<file path="config.mk">
export PLATFORM = ihp-sg13g2
export DESIGN_NAME = hadd_pulse_collector
export DESIGN_NICKNAME = d
export VERILOG_FILES = /design/src/rtl/hadd_coll_pkg.sv /design/src/rtl/hadd_coll_fifo.sv /design/src/rtl/hadd_pulse_collector.sv
export SDC_FILE = /design/constraint.sdc
export NUM_CORES = 1
export LEC_CHECK = 0
export ABC_AREA = 1
export ABC_CLOCK_PERIOD_IN_PS = 2700
export BUFFER_PORTS_ARGS = -buffer_cell sg13g2_buf_4
export CAP_MARGIN = 20
export CORE_MARGIN = 20
export CORE_UTILIZATION = 58
export DETAILED_ROUTE_END_ITERATION = 6
export GPL_TIMING_DRIVEN = 1
export PLACE_DENSITY = 0.86
export SLEW_MARGIN = 20
export SYNTH_ARGS = -nofsm -noshare
export SYNTH_HDL_FRONTEND = slang
export SYNTH_HIERARCHICAL = 1
export SYNTH_SLANG_ARGS = --single-unit
</file>
<file path="constraint.sdc">
create_clock -name clock -period 2.7 [get_ports clock]
set_input_delay 0.135 -clock clock [delete_from_list [all_inputs] [get_ports clock]]
set_output_delay 0.135 -clock clock [all_outputs]
set_load 0.01 [all_outputs]
</file>
<file path="src/rtl/hadd_coll_pkg.sv">
// Shared state, record layout and helpers for hadd_pulse_collector.
// HADD_COLL_TSTAMP_EN widens each record by a 16-bit timestamp field.
package hadd_coll_pkg;

  typedef enum logic [1:0] {
    IDLE   = 2'd0,
    WAIT   = 2'd1,
    OPEN   = 2'd2,
    COMMIT = 2'd3
  } coll_state_t;

  typedef struct packed {
    logic overrun;
    logic multi_carry;
    logic multi_sum;
    logic carry;
    logic sum;
  } coll_rec_t;

  localparam int TS_W   = 16;
  localparam int FLAG_W = 5;

  localparam int IDX_SUM         = 0;
  localparam int IDX_CARRY       = 1;
  localparam int IDX_MULTI_SUM   = 2;
  localparam int IDX_MULTI_CARRY = 3;
  localparam int IDX_OVERRUN     = 4;
  localparam int IDX_TS_LSB      = 5;

`ifdef HADD_COLL_TSTAMP_EN
  localparam int REC_W = FLAG_W + TS_W;
`else
  localparam int REC_W = FLAG_W;
`endif

  function automatic logic [1:0] strobe_count(input logic a, input logic b);
    return {1'b0, a} + {1'b0, b};
  endfunction

endpackage

</file>
<file path="src/rtl/hadd_coll_fifo.sv">
// Synchronous record FIFO with registered head output; reads as zero when empty.
// Pointers carry an extra wrap bit to tell full from empty.
module hadd_coll_fifo #(
  parameter int WIDTH = 5,
  parameter int DEPTH = 4
) (
  input  logic             clock,
  input  logic             reset_n,
  input  logic             push,
  input  logic [WIDTH-1:0] wdata,
  input  logic             pop_req,
  output logic [WIDTH-1:0] rdata,
  output logic             full,
  output logic             empty
);

  localparam int AW = $clog2(DEPTH);

  logic [WIDTH-1:0] mem [DEPTH];
  logic [AW:0]      wr_ptr;
  logic [AW:0]      rd_ptr;
  logic [AW:0]      wr_nxt;
  logic [AW:0]      rd_nxt;
  logic             pop;
  logic             accept;

  assign empty  = (wr_ptr == rd_ptr);
  assign full   = (wr_ptr[AW] != rd_ptr[AW]) && (wr_ptr[AW-1:0] == rd_ptr[AW-1:0]);
  assign pop    = pop_req & ~empty;
  assign accept = push & (~full | pop);
  assign wr_nxt = wr_ptr + (AW+1)'(accept);
  assign rd_nxt = rd_ptr + (AW+1)'(pop);

  always_ff @(posedge clock) begin
    if (accept) mem[wr_ptr[AW-1:0]] <= wdata;
  end

  // Head register tracks the entry at the post-update read pointer, bypassing a same-cycle write.
  always_ff @(posedge clock or negedge reset_n) begin
    if (!reset_n) begin
      wr_ptr <= '0;
      rd_ptr <= '0;
      rdata  <= '0;
    end else begin
      wr_ptr <= wr_nxt;
      rd_ptr <= rd_nxt;
      if (wr_nxt == rd_nxt)
        rdata <= '0;
      else if (accept && (rd_nxt[AW-1:0] == wr_ptr[AW-1:0]))
        rdata <= wdata;
      else
        rdata <= mem[rd_nxt[AW-1:0]];
    end
  end

endmodule

</file>
<file path="src/rtl/hadd_pulse_collector.sv">
// Collects half-adder sum/carry strobes in a window after each clk_pulse into FIFO'd records.
// Define HADD_COLL_TSTAMP_EN to stamp each record with the cycle count of its starting clk_pulse.
//   state  | meaning
//   IDLE   | no event in flight
//   WAIT   | counting down OPEN_DLY after clk_pulse
//   OPEN   | sampling strobes for WIN_LEN cycles
//   COMMIT | push record; restart if an event is pending
module hadd_pulse_collector
  import hadd_coll_pkg::*;
#(
  parameter int OPEN_DLY   = 3,
  parameter int WIN_LEN    = 4,
  parameter int FIFO_DEPTH = 4,
  parameter int CNT_W      = 16
) (
  input  logic             clock,
  input  logic             reset_n,
  input  logic             clk_pulse,
  input  logic             sum_in,
  input  logic             carry_in,
  output logic             out_valid,
  input  logic             out_ready,
  output logic [REC_W-1:0] out_data,
  output logic [CNT_W-1:0] stray_count,
  output logic [CNT_W-1:0] drop_count,
  output logic             busy
);

  localparam int TMR_MAX = (OPEN_DLY > WIN_LEN) ? OPEN_DLY : WIN_LEN;
  localparam int TW      = $clog2(TMR_MAX + 1);
  localparam logic [TW-1:0] TC_OPEN = TW'(OPEN_DLY);
  localparam logic [TW-1:0] TC_WIN  = TW'(WIN_LEN);
  localparam logic [TW-1:0] TC_ONE  = TW'(1);

  function automatic logic [CNT_W-1:0] sat_add(input logic [CNT_W-1:0] a, input logic [1:0] b);
    logic [CNT_W:0] s;
    s = {1'b0, a} + (CNT_W+1)'(b);
    return s[CNT_W] ? '1 : s[CNT_W-1:0];
  endfunction

  logic [1:0]  rst_sync;
  logic        rst_int_n;
  coll_state_t state, state_nxt;
  logic [TW-1:0] tmr, tmr_nxt;
  coll_rec_t   rec, rec_nxt, push_rec;
  logic        pending, pending_nxt;
  logic        push, ev_drop, fifo_drop;
  logic        fifo_full, fifo_empty;
  logic [1:0]  stray_inc, drop_inc;
  logic [REC_W-1:0] fifo_wdata;

  // Reset asserts immediately but releases two clocks later, aligned to the clock.
  always_ff @(posedge clock or negedge reset_n) begin
    if (!reset_n) rst_sync <= 2'b00;
    else          rst_sync <= {rst_sync[0], 1'b1};
  end
  assign rst_int_n = rst_sync[1];

  always_ff @(posedge clock or negedge rst_int_n) begin
    if (!rst_int_n) begin
      state       <= IDLE;
      tmr         <= '0;
      rec         <= '0;
      pending     <= 1'b0;
      stray_count <= '0;
      drop_count  <= '0;
    end else begin
      state       <= state_nxt;
      tmr         <= tmr_nxt;
      rec         <= rec_nxt;
      pending     <= pending_nxt;
      stray_count <= sat_add(stray_count, stray_inc);
      drop_count  <= sat_add(drop_count, drop_inc);
    end
  end

  always_comb begin
    state_nxt   = state;
    tmr_nxt     = tmr;
    rec_nxt     = rec;
    pending_nxt = pending;
    push        = 1'b0;
    ev_drop     = 1'b0;
    push_rec    = '0;
    stray_inc   = (state == OPEN) ? 2'd0 : strobe_count(sum_in, carry_in);

    // A new event while busy marks the current record; only one event may wait behind it.
    if (clk_pulse && (state != IDLE)) begin
      rec_nxt.overrun = 1'b1;
      if (pending) ev_drop = 1'b1;
      else         pending_nxt = 1'b1;
    end

    case (state)
      IDLE: begin
        if (clk_pulse) begin
          state_nxt = WAIT;
          tmr_nxt   = TC_OPEN;
        end
      end
      WAIT: begin
        if (tmr == TC_ONE) begin
          state_nxt = OPEN;
          tmr_nxt   = TC_WIN;
        end else begin
          tmr_nxt = tmr - TC_ONE;
        end
      end
      OPEN: begin
        if (sum_in) begin
          if (rec.sum) rec_nxt.multi_sum = 1'b1;
          else         rec_nxt.sum       = 1'b1;
        end
        if (carry_in) begin
          if (rec.carry) rec_nxt.multi_carry = 1'b1;
          else           rec_nxt.carry       = 1'b1;
        end
        if (tmr == TC_ONE) state_nxt = COMMIT;
        else               tmr_nxt   = tmr - TC_ONE;
      end
      COMMIT: begin
        push     = 1'b1;
        push_rec = rec_nxt;
        rec_nxt  = '0;
        if (pending_nxt) begin
          state_nxt   = WAIT;
          tmr_nxt     = TC_OPEN;
          pending_nxt = 1'b0;
        end else begin
          state_nxt = IDLE;
        end
      end
      default: state_nxt = IDLE;
    endcase
  end

`ifdef HADD_COLL_TSTAMP_EN
  logic [TS_W-1:0] ts_cnt, ts_cur, ts_pend;

  always_ff @(posedge clock or negedge rst_int_n) begin
    if (!rst_int_n) begin
      ts_cnt  <= '0;
      ts_cur  <= '0;
      ts_pend <= '0;
    end else begin
      ts_cnt <= ts_cnt + TS_W'(1);
      if ((state == IDLE) && clk_pulse)
        ts_cur <= ts_cnt;
      else if ((state == COMMIT) && (state_nxt == WAIT))
        ts_cur <= pending ? ts_pend : ts_cnt;
      if (clk_pulse && (state != IDLE) && !pending)
        ts_pend <= ts_cnt;
    end
  end

  assign fifo_wdata = {ts_cur, push_rec};
`else
  assign fifo_wdata = push_rec;
`endif

  assign fifo_drop = push & fifo_full & ~(out_ready & ~fifo_empty);
  assign drop_inc  = {1'b0, ev_drop} + {1'b0, fifo_drop};
  assign out_valid = ~fifo_empty;
  assign busy      = (state != IDLE);

  hadd_coll_fifo #(
    .WIDTH (REC_W),
    .DEPTH (FIFO_DEPTH)
  ) u_fifo (
    .clock   (clock),
    .reset_n (rst_int_n),
    .push    (push),
    .wdata   (fifo_wdata),
    .pop_req (out_ready),
    .rdata   (out_data),
    .full    (fifo_full),
    .empty   (fifo_empty)
  );

endmodule

</file>
## Word-level counts from Yosys, hierarchy flattened

Memories as Yosys holds them, arrays and structs flattened.
Cells that the tools add are included.

- Input bits: 6
- Word-level logic and storage cells: 92
- Bits in registers: 56
- Memories kept: 1
- Memory bits (writable): 20
- Output and inout bits: 39

Memory list:

| memory | depth | bits a word | rd ports | clocked after Yosys merged registers in | wr ports | RTL line | source |
|---|---|---|---|---|---|---|---|
| u_fifo.mem | 4 | 5 | 1 | 0 | 1 | hadd_coll_fifo.sv:19 | `logic [WIDTH-1:0] mem [DEPTH];` |

- Reductions and logical operators: 12
- Equality and inequality tests: 18
- Multiplexer cells: 32
- Add/subtract/negate cells: 7
- Bitwise operators: 8

Operators by type and width:

| operator | count |
|---|---|
| adder 16 x 2 -> 17 bit | 2 |
| 2-to-1 mux 16 bit | 2 |
| 2-to-1 mux 1 bit | 16 |
| inequality test 2 bit (second input constant) | 8 |
| 2-to-1 mux 5 bit | 3 |
| 2-to-1 mux 3 bit | 4 |
| case mux 3 bit (4 select lines) | 1 |
| AND reduction 3 bit | 4 |
| 2-to-1 mux 2 bit | 4 |
| case mux 2 bit (4 select lines) | 1 |
| case mux 4 bit (2 select lines) | 1 |
| adder 3 x 1 -> 3 bit | 2 |
| equality test 3 bit | 2 |
| adder 1 x 1 -> 2 bit | 2 |
| AND 1 bit | 4 |
| equality test 2 bit | 2 |
| equality test 2 bit (second input constant) | 2 |
| AND reduction 2 bit | 2 |
| nonzero test 2 bit | 2 |
| equality test 3 x 1 -> 1 bit (second input constant) | 1 |
| logical AND 1 bit | 3 |
| inverter 1 bit | 3 |
| subtractor 3 x 1 -> 3 bit (second input constant) | 1 |
| equality test 2 x 1 -> 1 bit (second input constant) | 1 |
| other kinds (4) | 4 |

## Depth between registers and ports, before layout

Gate-level depths: netlist of run 1.

- Word-level depth: 8
- Mapped depth: 17

## Hierarchy

The synthesis of run 1 kept the hierarchy.

By module, submodules not included:

| module | area an instance (µm²) | cells an instance | sequential area each (µm²) | times used |
|---|---|---|---|---|
| hadd_pulse_collector | 3884.6 | 231 | 2204.5 | 1 |
| hadd_coll_fifo | 2888.5 | 196 | 1518.7 | 1 |

## Least setup slack after synthesis of run 1

No wires, ideal clock.

- Path kind: reg2reg
- Start: register u_fifo.wr_ptr[1]
- End: register drop_count[6]
- Stages on the path, launching flop included: 15
- Slack: 0.541 ns
- Period minus slack after synthesis: 2.159 ns
- Data arrival time: 2.041 ns
- Cell sequence: dfrbpq_1 > xnor2_1 > nand3_1 > inv_1 > nor2b_1 > nor3_2 > a21oi_2 > nor3_2 > nand4_1 > nor3_2 > nand3_1 > nor4_2 > nand4_1 > buf_4 > nand2_1

- Cells in the longest elaborated chain, start to end: 8

RTL lines:

| item | RTL line | source |
|---|---|---|
| from (decl) | hadd_coll_fifo.sv:20 | `logic [AW:0] wr_ptr;` |
| from (signal assigned) | hadd_coll_fifo.sv:45 | `wr_ptr <= wr_nxt;` |
| equality test 3 bit | hadd_coll_fifo.sv:27 | `assign empty = (wr_ptr == rd_ptr);` |
| net fifo_empty | hadd_pulse_collector.sv:48 | `logic fifo_full, fifo_empty;` |
| inverter 1 bit | hadd_pulse_collector.sv:161 | `assign fifo_drop = push & fifo_full & ~(out_ready & ~fifo_empty);` |
| AND 1 bit | hadd_pulse_collector.sv:161 |  |
| inverter 1 bit | hadd_pulse_collector.sv:161 |  |
| AND 1 bit | hadd_pulse_collector.sv:161 |  |
| adder 1 x 1 -> 2 bit | hadd_pulse_collector.sv:162 | `assign drop_inc = {1'b0, ev_drop} + {1'b0, fifo_drop};` |
| adder 16 x 2 -> 17 bit | hadd_pulse_collector.sv:37 | `s = {1'b0, a} + (CNT_W+1)'(b);` |
| 2-to-1 mux 16 bit | hadd_pulse_collector.sv:38 | `return s[CNT_W] ? '1 : s[CNT_W-1:0];` |
| to (signal assigned) | hadd_pulse_collector.sv:73 | `drop_count <= sat_add(drop_count, drop_inc);` |
| to (decl) | hadd_pulse_collector.sv:25 | `output logic [CNT_W-1:0] drop_count,` |

The timed path passes the listed nets, and every way through them passes these cells.
A chain may end at the register's enable or synchronous reset.

## Worst setup path in the final report of run 1

- Start: register u_fifo.wr_ptr[1]
- End: register drop_count[14]

The elaborated chain is that of the path after synthesis.

==> impl_metrics.csv, run 1 <==
group,metric,value,unit
floorplan,die_h,148,um
worst_setup_path,crit_start,"u_fifo/wr_ptr[1]",
worst_hold_path,holdCritStartpoint,"clk_pulse",
global_route,grt_start_max_net_pins,17,
global_route,antenna_found_initial,0,
final_layout,stdcell_area,8080,um2
placed_design,dp_hpwl,8370,um
timing,slew_headroom,83.9,%
power,ir_drop,6180,uV
worst_setup_path,crit_fanout,6,
final_layout,final_nets,530,
placed_design,port_buffers,44,
placed_design,gp_congestion,0.496,
route,drt_iter0_markers,175,
route,route.vias.total,2948,
timing,finalClockSkew,0.00410,ns
final_layout,diodes,0,
final_layout,final_cell_mix,"88 x nand2_1, 76 x dfrbpq_1, 58 x inv_1",
synth,ys_ff_latch,76,
worst_setup_path,cp-end-kind,"flop",
synth,ys_top_cells_by_area,"dfrbpq_1 55%, nand2_1 9.4%, xnor2_1 5.8%",
timing,fin_setup_tns,0,ns
synth,ys_warn_count,4,
worst_setup_path,critPathRequiredTime,2.92,ns
clocking,clockBufferDepth,2,
timing,fin_crit,2.44,ns
global_route,grt_pass1_vias,2959,
synth,yosysTopAreaCellShare,55.0,%
final_layout,drive_above_1_share,15.2,%
floorplan,row_count,27,
timing,drv_fanout,1,
worst_setup_path,startpoint_type,"flop",
synth,synthCells,427,
run_status,status,"finished, violations left",
final_layout,syn_to_final_growth,19.2,%
clocking,clock-root-buffer,"buf_4",
global_route,globalRoute.totalOverflow,0,
run,drv_cap,0,
floorplan,fp.dieArea,21900,um2
worst_setup_path,timing.rr.start,"u_fifo/wr_ptr[1]",
floorplan,io_pins,45,
clocking,clkSinkCount,76,
global_route,grt_pass1_wl,17900,um
synth,syn_avg_cell_area,15.9,um2
clocking,numCtsBuffers,17,
timing,worst_pin_slew,0.403,ns
placed_design,placed_area,7600,um2
worst_setup_path,critPathKind,"flop to flop",
clocking,htreeDepth,4,
route,wirelength,10900,um
floorplan,core,11000,um2
timing,rsz0062_at_grt,"no",
route,ant_nets,0,
timing,hold_violations,0,
worst_hold_path,min_path_type,"primary input to flop",
global_route,grt_use_total,7.24,%
synth,yosys.cell_types.count,28,
synth,synth-main-ff-cell,"dfrbpq_1",
timing,setup_viol,0,
timing,fmax,410,MHz
route,firstDrtPassIters,4,
run_status,violations,"max-fanout violations",
timing,slew_viol_final,0,
timing,post-route-period-util,90.4,%
route,vias_per_cell,5.60,
final_layout,final_common_cell,"nand2_1",
clocking,clk_latency,0.33,ns
floorplan,taps,0,
floorplan,die_w,148,um
synth,ys_seq_area_share,55.0,%
route,drc,0,
clocking,cts_tree,"done",
floorplan,start_util,61.7,%
worst_setup_path,worstPathArrival,2.66,ns
synth,syn_area,6770,um2
power,p_leak,230,nW
route,wl_per_cell,20.8,um
synth,synth_top_area_cell,"dfrbpq_1",
power,p_per_area,491,nW/um2
clocking,clkTransAtPathRegs,0.03,ns
## metal layers
metal / wire [um] / global-route usage, % / up-vias
Metal1: - / - / 1589
Metal2: 6150 / 19.7 / 1284
Metal3: 4380 / 10.4 / 75
Metal4: 404 / 0.0213 / 0
Metal5: 0 / 0 / -
## state kept, by name (all words and copies together) (netlist names)
signal         flops
rst_sync           2
state              2
drop_count        16
stray_count       16
u_fifo/rd_ptr      3
u_fifo/wr_ptr      3
rec                5
u_fifo/rdata       5
pending            1
tmr                3
u_fifo/mem        20
## power breakdown
| group | internal (mW) | switching (mW) |
|---|---|---|
| combinational | 0.492 | 0.635 |
| sequential | 1.96 | 0.143 |
| clock | 0.450 | 0.285 |
## timing repair
item,in CTS,in global routing
setup buffers,0,2
resized for setup,0,0
hold endpoints to repair,5,0
endpoints found under the setup margin,0,16
hold buffers,3,0
## area by class of cell
type                       instances  area (um2)
inverter                          54         294
multi-input combinational        285        2640
clock buffer                      17         392
clock inverter                     4        21.8
timing repair buffer              69         849
tie                               21         152
fill                             503        2900
sequential                        76        3720
## cell usage after synthesis (5+ instances only)
master / count
nor2b_1: 5
dfrbpq_1: 76
nand3_1: 30
buf_1: 7
o21ai_1: 31
nand2b_1: 18
a21oi_1: 20
xnor2_1: 27
nor2_1: 23
nor3_1: 11
inv_1: 54
nand2_1: 88
## final timing paths
| check | end | depth (start not counted) | slack [ns] |
|---|---|---|---|
| min | rec[4] | 4 | 0.10 |
| max in group asynchronous | stray_count[7] | 3 | 1.54 |
| max | drop_count[14] | 15 | 0.26 |
| min reg2reg | rst_sync[1] | 0 | 0.20 |
| min in group asynchronous | rst_sync[0] | 2 | 0.34 |
| max reg2reg | drop_count[14] | 15 | 0.26 |
## critical path, cell delays in order (launching register included)
cell,delay (ns)
dfrbpq_1,0.25
xnor2_1,0.15
nand3_1,0.17
inv_1,0.08
nor2b_1,0.05
nor3_2,0.12
a21oi_2,0.12
nor3_2,0.15
nand4_1,0.13
buf_2,0.12
nor3_2,0.13
nand3_1,0.25
nor3_1,0.24
nand3_1,0.18
nor3_1,0.13
nor2b_1,0.05
## per-stage QoR
| stage | utilization (%) | hold slack (ns) | cells | worst slack, ns | power [mW] |
|---|---|---|---|---|---|
| 2_1_floorplan | - | 0.184 | 446 | 0.541 | 2.85 |
| 3_3_place_gp | 69.2 | 0.188 | 500 | 0.461 | 3.18 |
| 3_5_place_dp | 69.2 | 0.191 | 500 | 0.262 | 3.23 |
| 4_1_cts | 73.4 | 0.0855 | 524 | 0.220 | 3.98 |
| 5_1_grt | 73.6 | 0.0840 | 526 | 0.0314 | 4.18 |
| 6_report | 73.6 | 0.102 | 526 | 0.260 | 3.96 |
## logic make-up (layout without fill, tap and decap cells)
kind of cell | count (synthesis) | after routing | share of synthesized area, %
and+or+nand+nor | 199 | 199 | 24.8
DFF | 76 | 76 | 55.0
buffers and inverters | 64 | 144 | 5.79
AOI/OAI and AO/OA | 55 | 55 | 7.61
xor gates and xnor gates | 31 | 31 | 6.64
other | 2 | 21 | 0.214
Power figures use the tool's default switching activity.
==> run 2, diff against run 1 <==
--- a/config.mk
+++ b/config.mk
@@ -10,10 +10,11 @@
 export BUFFER_PORTS_ARGS = -buffer_cell sg13g2_buf_4
 export CAP_MARGIN = 20
 export CORE_MARGIN = 20
-export CORE_UTILIZATION = 58
+export CORE_UTILIZATION = 59
+export CTS_BUF_LIST = sg13g2_buf_8
 export DETAILED_ROUTE_END_ITERATION = 6
 export GPL_TIMING_DRIVEN = 1
-export PLACE_DENSITY = 0.86
+export PLACE_DENSITY = 0.87
 export SLEW_MARGIN = 20
 export SYNTH_ARGS = -nofsm -noshare
 export SYNTH_HDL_FRONTEND = slang
==> run 2 against run 1 <==
Effect of this change:
- the flow still finishes with violations (max-fanout violations)
- critical path depth unchanged
- clock skew up 0.0017 ns
- count of clock-buffer cells in the layout unchanged
- die area down 1.2%
- flip-flop and latch count unchanged
- sequential power about the same
- utilization up 0.25 points
- critical endpoint is now drop_count[0]
- largest cell class unchanged
==> impl_metrics.csv, run 2 (synthesis results as in run 1) <==
group,metric,value,unit
timing,fin_setup_tns,0,ns
worst_setup_path,cpMaxStageDelayCell,"dfrbpq_1",
worst_setup_path,startpoint_type,"flop",
floorplan,die_h,147,um
route,metal3_length,4450,um
clocking,clock-root-buffer,"buf_8",
floorplan,core,10900,um2
clocking,numCtsBuffers,17,
clocking,ctsResizeCount,0,
final_layout,nFillCells,467,
worst_setup_path,cp-end-kind,"flop",
timing,fin_crit,2.42,ns
final_layout,final_util,73.8,%
route,wirelength,11100,um
worst_setup_path,critPathKind,"flop to flop",
clocking,cts_tree,"done",
power,ir_drop,9840,uV
floorplan,row_count,27,
placed_design,dp_slack,0.294,ns
worst_setup_path,crit_fanout,7,
worst_setup_path,crit_chain,"xnor2_1 > nand3_1 > inv_1 > nor2b_1 > nor3_2 > a21oi_2 > nor3_2 > nand4_1 > buf_2 > nor3_2 > nand3_1 > nor4_2 > nand4_1 > buf_1 > nand2_1",
final_layout,final_nets,526,
floorplan,taps,0,
global_route,antenna_found_initial,0,
worst_setup_path,critPathRequiredTime,2.81,ns
timing,finalClockSkew,0.00581,ns
run,drv_cap,0,
global_route,grt_start_max_net_pins,17,
route,ant_nets,0,
route,vias_per_cell,5.70,
worst_setup_path,crit_start,"u_fifo/wr_ptr[1]",
worst_setup_path,path_delay_family,"simple AND/OR/NAND/NOR gates",
placed_design,gp_congestion,0.496,
placed_design,port_buffers,44,
timing,slew_headroom,85.5,%
floorplan,start_util,62.3,%
worst_setup_path,path_buf_inv,3,
final_layout,syn_to_final_growth,18.6,%
final_layout,drive_above_1_share,15.5,%
run_status,status,"finished, violations left",
worst_hold_path,min_path_type,"primary input to async pin",
power,p_per_area,497,nW/um2
final_layout,final_common_cell,"nand2_1",
timing,hold_violations,0,
floorplan,fp.dieArea,21700,um2
clocking,clkSinkCount,76,
timing,rsz0062_at_grt,"no",
worst_setup_path,worstPathArrival,2.52,ns
placed_design,dp_hpwl,8470,um
route,route.vias.total,2977,
worst_setup_path,reg2regPathDepth,15,
route,wl_metal2,6300,um
worst_setup_path,timing.rr.start,"u_fifo/wr_ptr[1]",
route,drt_iter0_markers,234,
timing,worst_pin_slew,0.364,ns
worst_setup_path,crit_path_frequent_cell,"nor3_2",
global_route,grt_use_total,7.30,%
global_route,globalRoute.totalOverflow,0,
floorplan,die_w,147,um
floorplan,io_pins,45,
timing,slew_viol_final,0,
run_status,violations,"max-fanout violations",
route,wl_per_cell,21.3,um
worst_setup_path,path_depth,15,
route,drc,0,
timing,fmax,414,MHz
clocking,clk_latency,0.23,ns
final_layout,final_cell_mix,"88 x nand2_1, 76 x dfrbpq_1, 58 x inv_1",
timing,drv_fanout,1,
timing,setup_slack,0.285,ns
final_layout,largest_reg_flops,20,
route,firstDrtPassIters,4,
clocking,htreeDepth,4,
global_route,grt_pass1_wl,17800,um
power,p_leak,235,nW
clocking,clockBufferDepth,2,
final_layout,diodes,0,
clocking,clkTransAtPathRegs,0.03,ns
timing,setup_viol,0,
route,wl_metal4,392,um
timing,post-route-period-util,89.4,%
global_route,grt_pass1_vias,2870,
worst_setup_path,cpPeakStageDelay,0.25,ns
[run 2: cell count changes in the layout (fill, tap and decap cells not counted)]
cell and delta:
buf_1 -2, dlygate4sd3_1 -3, buf_4 -1, buf_2 +1, buf_8 +1
[run 2: routing by layer]
layer   part of all wire (%)  up-vias  global-route usage, %
Metal5                     0        -                      0
Metal2                    57     1315                   19.6
Metal4                   3.5        0                 0.0428
Metal3                    40       77                   10.7
Metal1                     -     1585                      -
[run 2: final cells by class]
type | instances | area [um2] | share of cell area (%)
Timing Repair Buffer | 65 | 795 | 9.90
Clock inverter | 4 | 21.8 | 0.271
Multi-Input combinational cell | 285 | 2640 | 32.9
Sequential cell | 76 | 3720 | 46.4
Inverter | 54 | 294 | 3.66
Tie cell | 21 | 152 | 1.90
Clock buffer | 17 | 401 | 4.99
[run 2: timing repair]
item | CTS | global route
hold buffers | 0 | 0
setup buffers | 0 | 3
endpoints found under the setup margin | 0 | 7
[run 2: power by group]
group	internal, mW	switching (mW)
combinational	0.488	0.648
clock	0.462	0.288
sequential	1.96	0.147
total	2.91	1.08
[run 2: path summary, 6_finish.rpt]
path	slack, ns	end
max in group asynchronous	1.51	drop_count[4]
setup / recovery	0.28	drop_count[0]
min in group clock	0.11	rec[2]
setup reg to reg	0.28	drop_count[0]
hold reg to reg	0.20	rst_sync[1]
hold / removal	0.08	rst_sync[1]
[run 2: stage by stage]
step | total power [mW] | area [um2] | instances | hold WS, ns
floorplan | 2.85 | 6910 | 446 | 0.184
global placement | 3.18 | 7580 | 498 | 0.190
detailed placement | 3.24 | 7580 | 498 | 0.191
CTS | 4.00 | 8010 | 519 | 0.0726
global route | 4.19 | 8030 | 522 | 0.0641
finish | 3.99 | 8030 | 522 | 0.0827
[run 2: worst register-to-register path: stages, from the launching register on]
cell and delay (ns):
dfrbpq_1 0.25, xnor2_1 0.14, nand3_1 0.18, inv_1 0.08, nor2b_1 0.05, nor3_2 0.11, a21oi_2 0.12, nor3_2 0.14
nand4_1 0.15, buf_2 0.13, nor3_2 0.12, nand3_1 0.23, nor4_2 0.19, nand4_1 0.17, buf_1 0.17, nand2_1 0.07
==> run 3, diff against run 2 <==
--- a/config.mk
+++ b/config.mk
@@ -6,7 +6,7 @@
 export NUM_CORES = 1
 export LEC_CHECK = 0
 export ABC_AREA = 1
-export ABC_CLOCK_PERIOD_IN_PS = 2700
+export ABC_CLOCK_PERIOD_IN_PS = 2570
 export BUFFER_PORTS_ARGS = -buffer_cell sg13g2_buf_4
 export CAP_MARGIN = 20
 export CORE_MARGIN = 20
==> constraint.sdc (replaced) <==
create_clock -name clock -period 2.57 [get_ports clock]
set_input_delay 0.1285 -clock clock [delete_from_list [all_inputs] [get_ports clock]]
set_output_delay 0.1285 -clock clock [all_outputs]
set_load 0.01 [all_outputs]
==> run 3 against run 2 <==
Effect of this change:
- the run still ends with max-fanout violations unresolved
- worst hold slack got worse by 0.0055 ns
- flip-flop and latch count did not move
- highest routed layer unchanged
- non-clock buffer count rose by 2
==> impl_metrics.csv, run 3 (synthesis results as in run 1) <==
group,metric,value,unit
final_layout,stdcell_area,8060,um2
worst_setup_path,timing.rr.start,"u_fifo/wr_ptr[2]",
clocking,clkSinkCount,76,
final_layout,diodes,0,
clocking,clk_latency,0.23,ns
final_layout,syn_to_final_growth,18.9,%
worst_setup_path,path_buf_inv,3,
clocking,clockBufferDepth,2,
power,ir_drop,8880,uV
route,route.vias.total,2977,
timing,drv_fanout,1,
placed_design,placed_area,7600,um2
worst_setup_path,reg2regPathDepth,15,
timing,fin_setup_tns,0,ns
worst_setup_path,cp-end-kind,"flop",
final_layout,final_cell_mix,"88 x nand2_1, 76 x dfrbpq_1, 58 x inv_1",
worst_setup_path,ff2ff_setup_slack,0.16,ns
clocking,postCtsHoldBufs,0,
global_route,grt.metal4_usage,0.150,%
route,wirelength,11400,um
placed_design,dp_slack,0.155,ns
timing,fmax,416,MHz
timing,setup_slack,0.164,ns
global_route,grt_busiest_layer,"Metal2",
timing,hold_violations,0,
final_layout,largest_reg_flops,20,
route,vias_per_cell,5.68,
placed_design,dp_hpwl,8760,um
global_route,grt_use_total,7.43,%
worst_setup_path,worstPathArrival,2.51,ns
global_route,globalRoute.totalOverflow,0,
final_layout,nFillCells,481,
floorplan,die_w,147,um
worst_setup_path,crit_path_frequent_cell,"nor3_2",
global_route,grtUsagemetal2,20.4,%
placed_design,gp_congestion,0.496,
timing,slew_headroom,84.8,%
floorplan,taps,0,
route,ant_nets,0,
route,wl_per_cell,21.8,um
power,p_per_area,520,nW/um2
global_route,grt_pass1_wl,18200,um
worst_setup_path,cpPeakStageDelay,0.20,ns
floorplan,fp.dieArea,21700,um2
worst_setup_path,startpoint_type,"flop",
worst_setup_path,cpMaxStageDelayCell,"dfrbpq_1",
global_route,grt_pass1_vias,2856,
placed_design,port_buffers,44,
run_status,status,"finished, violations left",
clocking,clock-root-buffer,"buf_8",
worst_setup_path,worstReg2RegEnd,"drop_count[6]",
floorplan,core,10900,um2
run_status,violations,"max-fanout violations",
timing,finalClockSkew,0.00603,ns
timing,worst_pin_slew,0.381,ns
final_layout,drive_above_1_share,15.5,%
timing,setup_viol,0,
route,firstDrtPassIters,4,
worst_setup_path,critPathKind,"flop to flop",
worst_setup_path,crit_start,"u_fifo/wr_ptr[2]",
worst_setup_path,path_delay_family,"simple AND/OR/NAND/NOR gates",
worst_setup_path,crit_fanout,8,
final_layout,final_common_cell,"nand2_1",
timing,slew_viol_final,0,
global_route,antenna_found_initial,0,
global_route,use_metal3,10.4,%
worst_setup_path,critPathRequiredTime,2.68,ns
global_route,grt_start_max_net_pins,17,
clocking,htreeDepth,4,
floorplan,io_pins,45,
floorplan,die_h,147,um
run,drv_cap,0,
power,p_leak,229,nW
clocking,numCtsBuffers,17,
route,drt_iter0_markers,239,
timing,post-route-period-util,93.6,%
worst_hold_path,min_path_type,"primary input to async pin",
worst_setup_path,crit_chain,"xnor2_1 > nand3_1 > inv_1 > nor2b_1 > nor3_2 > a21oi_2 > nor3_2 > nand4_1 > nor3_2 > nand3_1 > buf_4 > nor4_2 > nand4_1 > buf_1 > nand2_1",
clocking,cts_tree,"done",
floorplan,start_util,62.3,%
floorplan,row_count,27,
route,drc,0,
final_layout,final_nets,528,
clocking,clkTransAtPathRegs,0.03,ns
timing,fin_crit,2.41,ns
[run 3: repair_timing]
action,4_1_cts,5_1_grt
endpoints found under the setup margin,0,23
setup buffers,0,3
resized for setup,0,1
[run 3: area by class of cell]
class | count | area [um2] | area share (%)
tie cells | 21 | 152 | 1.89
flip-flops and latches | 76 | 3720 | 46.2
multi-input cells | 285 | 2650 | 32.9
clock inverters | 4 | 21.8 | 0.270
inverters | 54 | 294 | 3.65
repair buffers | 67 | 813 | 10.1
clock buffers | 17 | 401 | 4.98
[run 3: worst reg2reg max path: cells and delay by family (launching register included)]
kind	cells	stage delay (ns)
simple gates	10	1.40
buf+inv	3	0.39
flops	1	0.20
xor+xnor	1	0.17
compound gates	1	0.11
[run 3: power by group]
| part | internal (mW) | switching [mW] |
|---|---|---|
| clock | 0.485 | 0.299 |
| combinational | 0.513 | 0.679 |
| sequential | 2.06 | 0.154 |
| total | 3.05 | 1.13 |
[run 3: stage by stage]
stage	power, mW	utilization [%]	instances	hold slack [ns]
floorplan	2.99	-	446	0.184
global placement	3.34	69.9	500	0.188
detailed placement	3.40	69.9	500	0.191
CTS	4.21	73.7	521	0.0684
global route	4.40	74.1	524	0.0552
finish	4.19	74.1	524	0.0773
[run 3: worst max path at each step]
| stage | to | slack (ns) | depth (start not counted) |
|---|---|---|---|
| final | drop_count[6] | 0.16 | 15 |
| after global routing | drop_count[6] | -0.04 | 15 |
| after CTS | drop_count[14] | 0.08 | 14 |
| after detailed placement | drop_count[6] | 0.15 | 14 |
| after global placement | drop_count[4] | 0.35 | 14 |
| after floorplan | drop_count[6] | 0.41 | 14 |
[run 3: metal layers]
layer   vias up  wire, um
Metal1     1589         -
Metal2     1305      6560
Metal3       83      4450
Metal5        -         0
Metal4        0       407
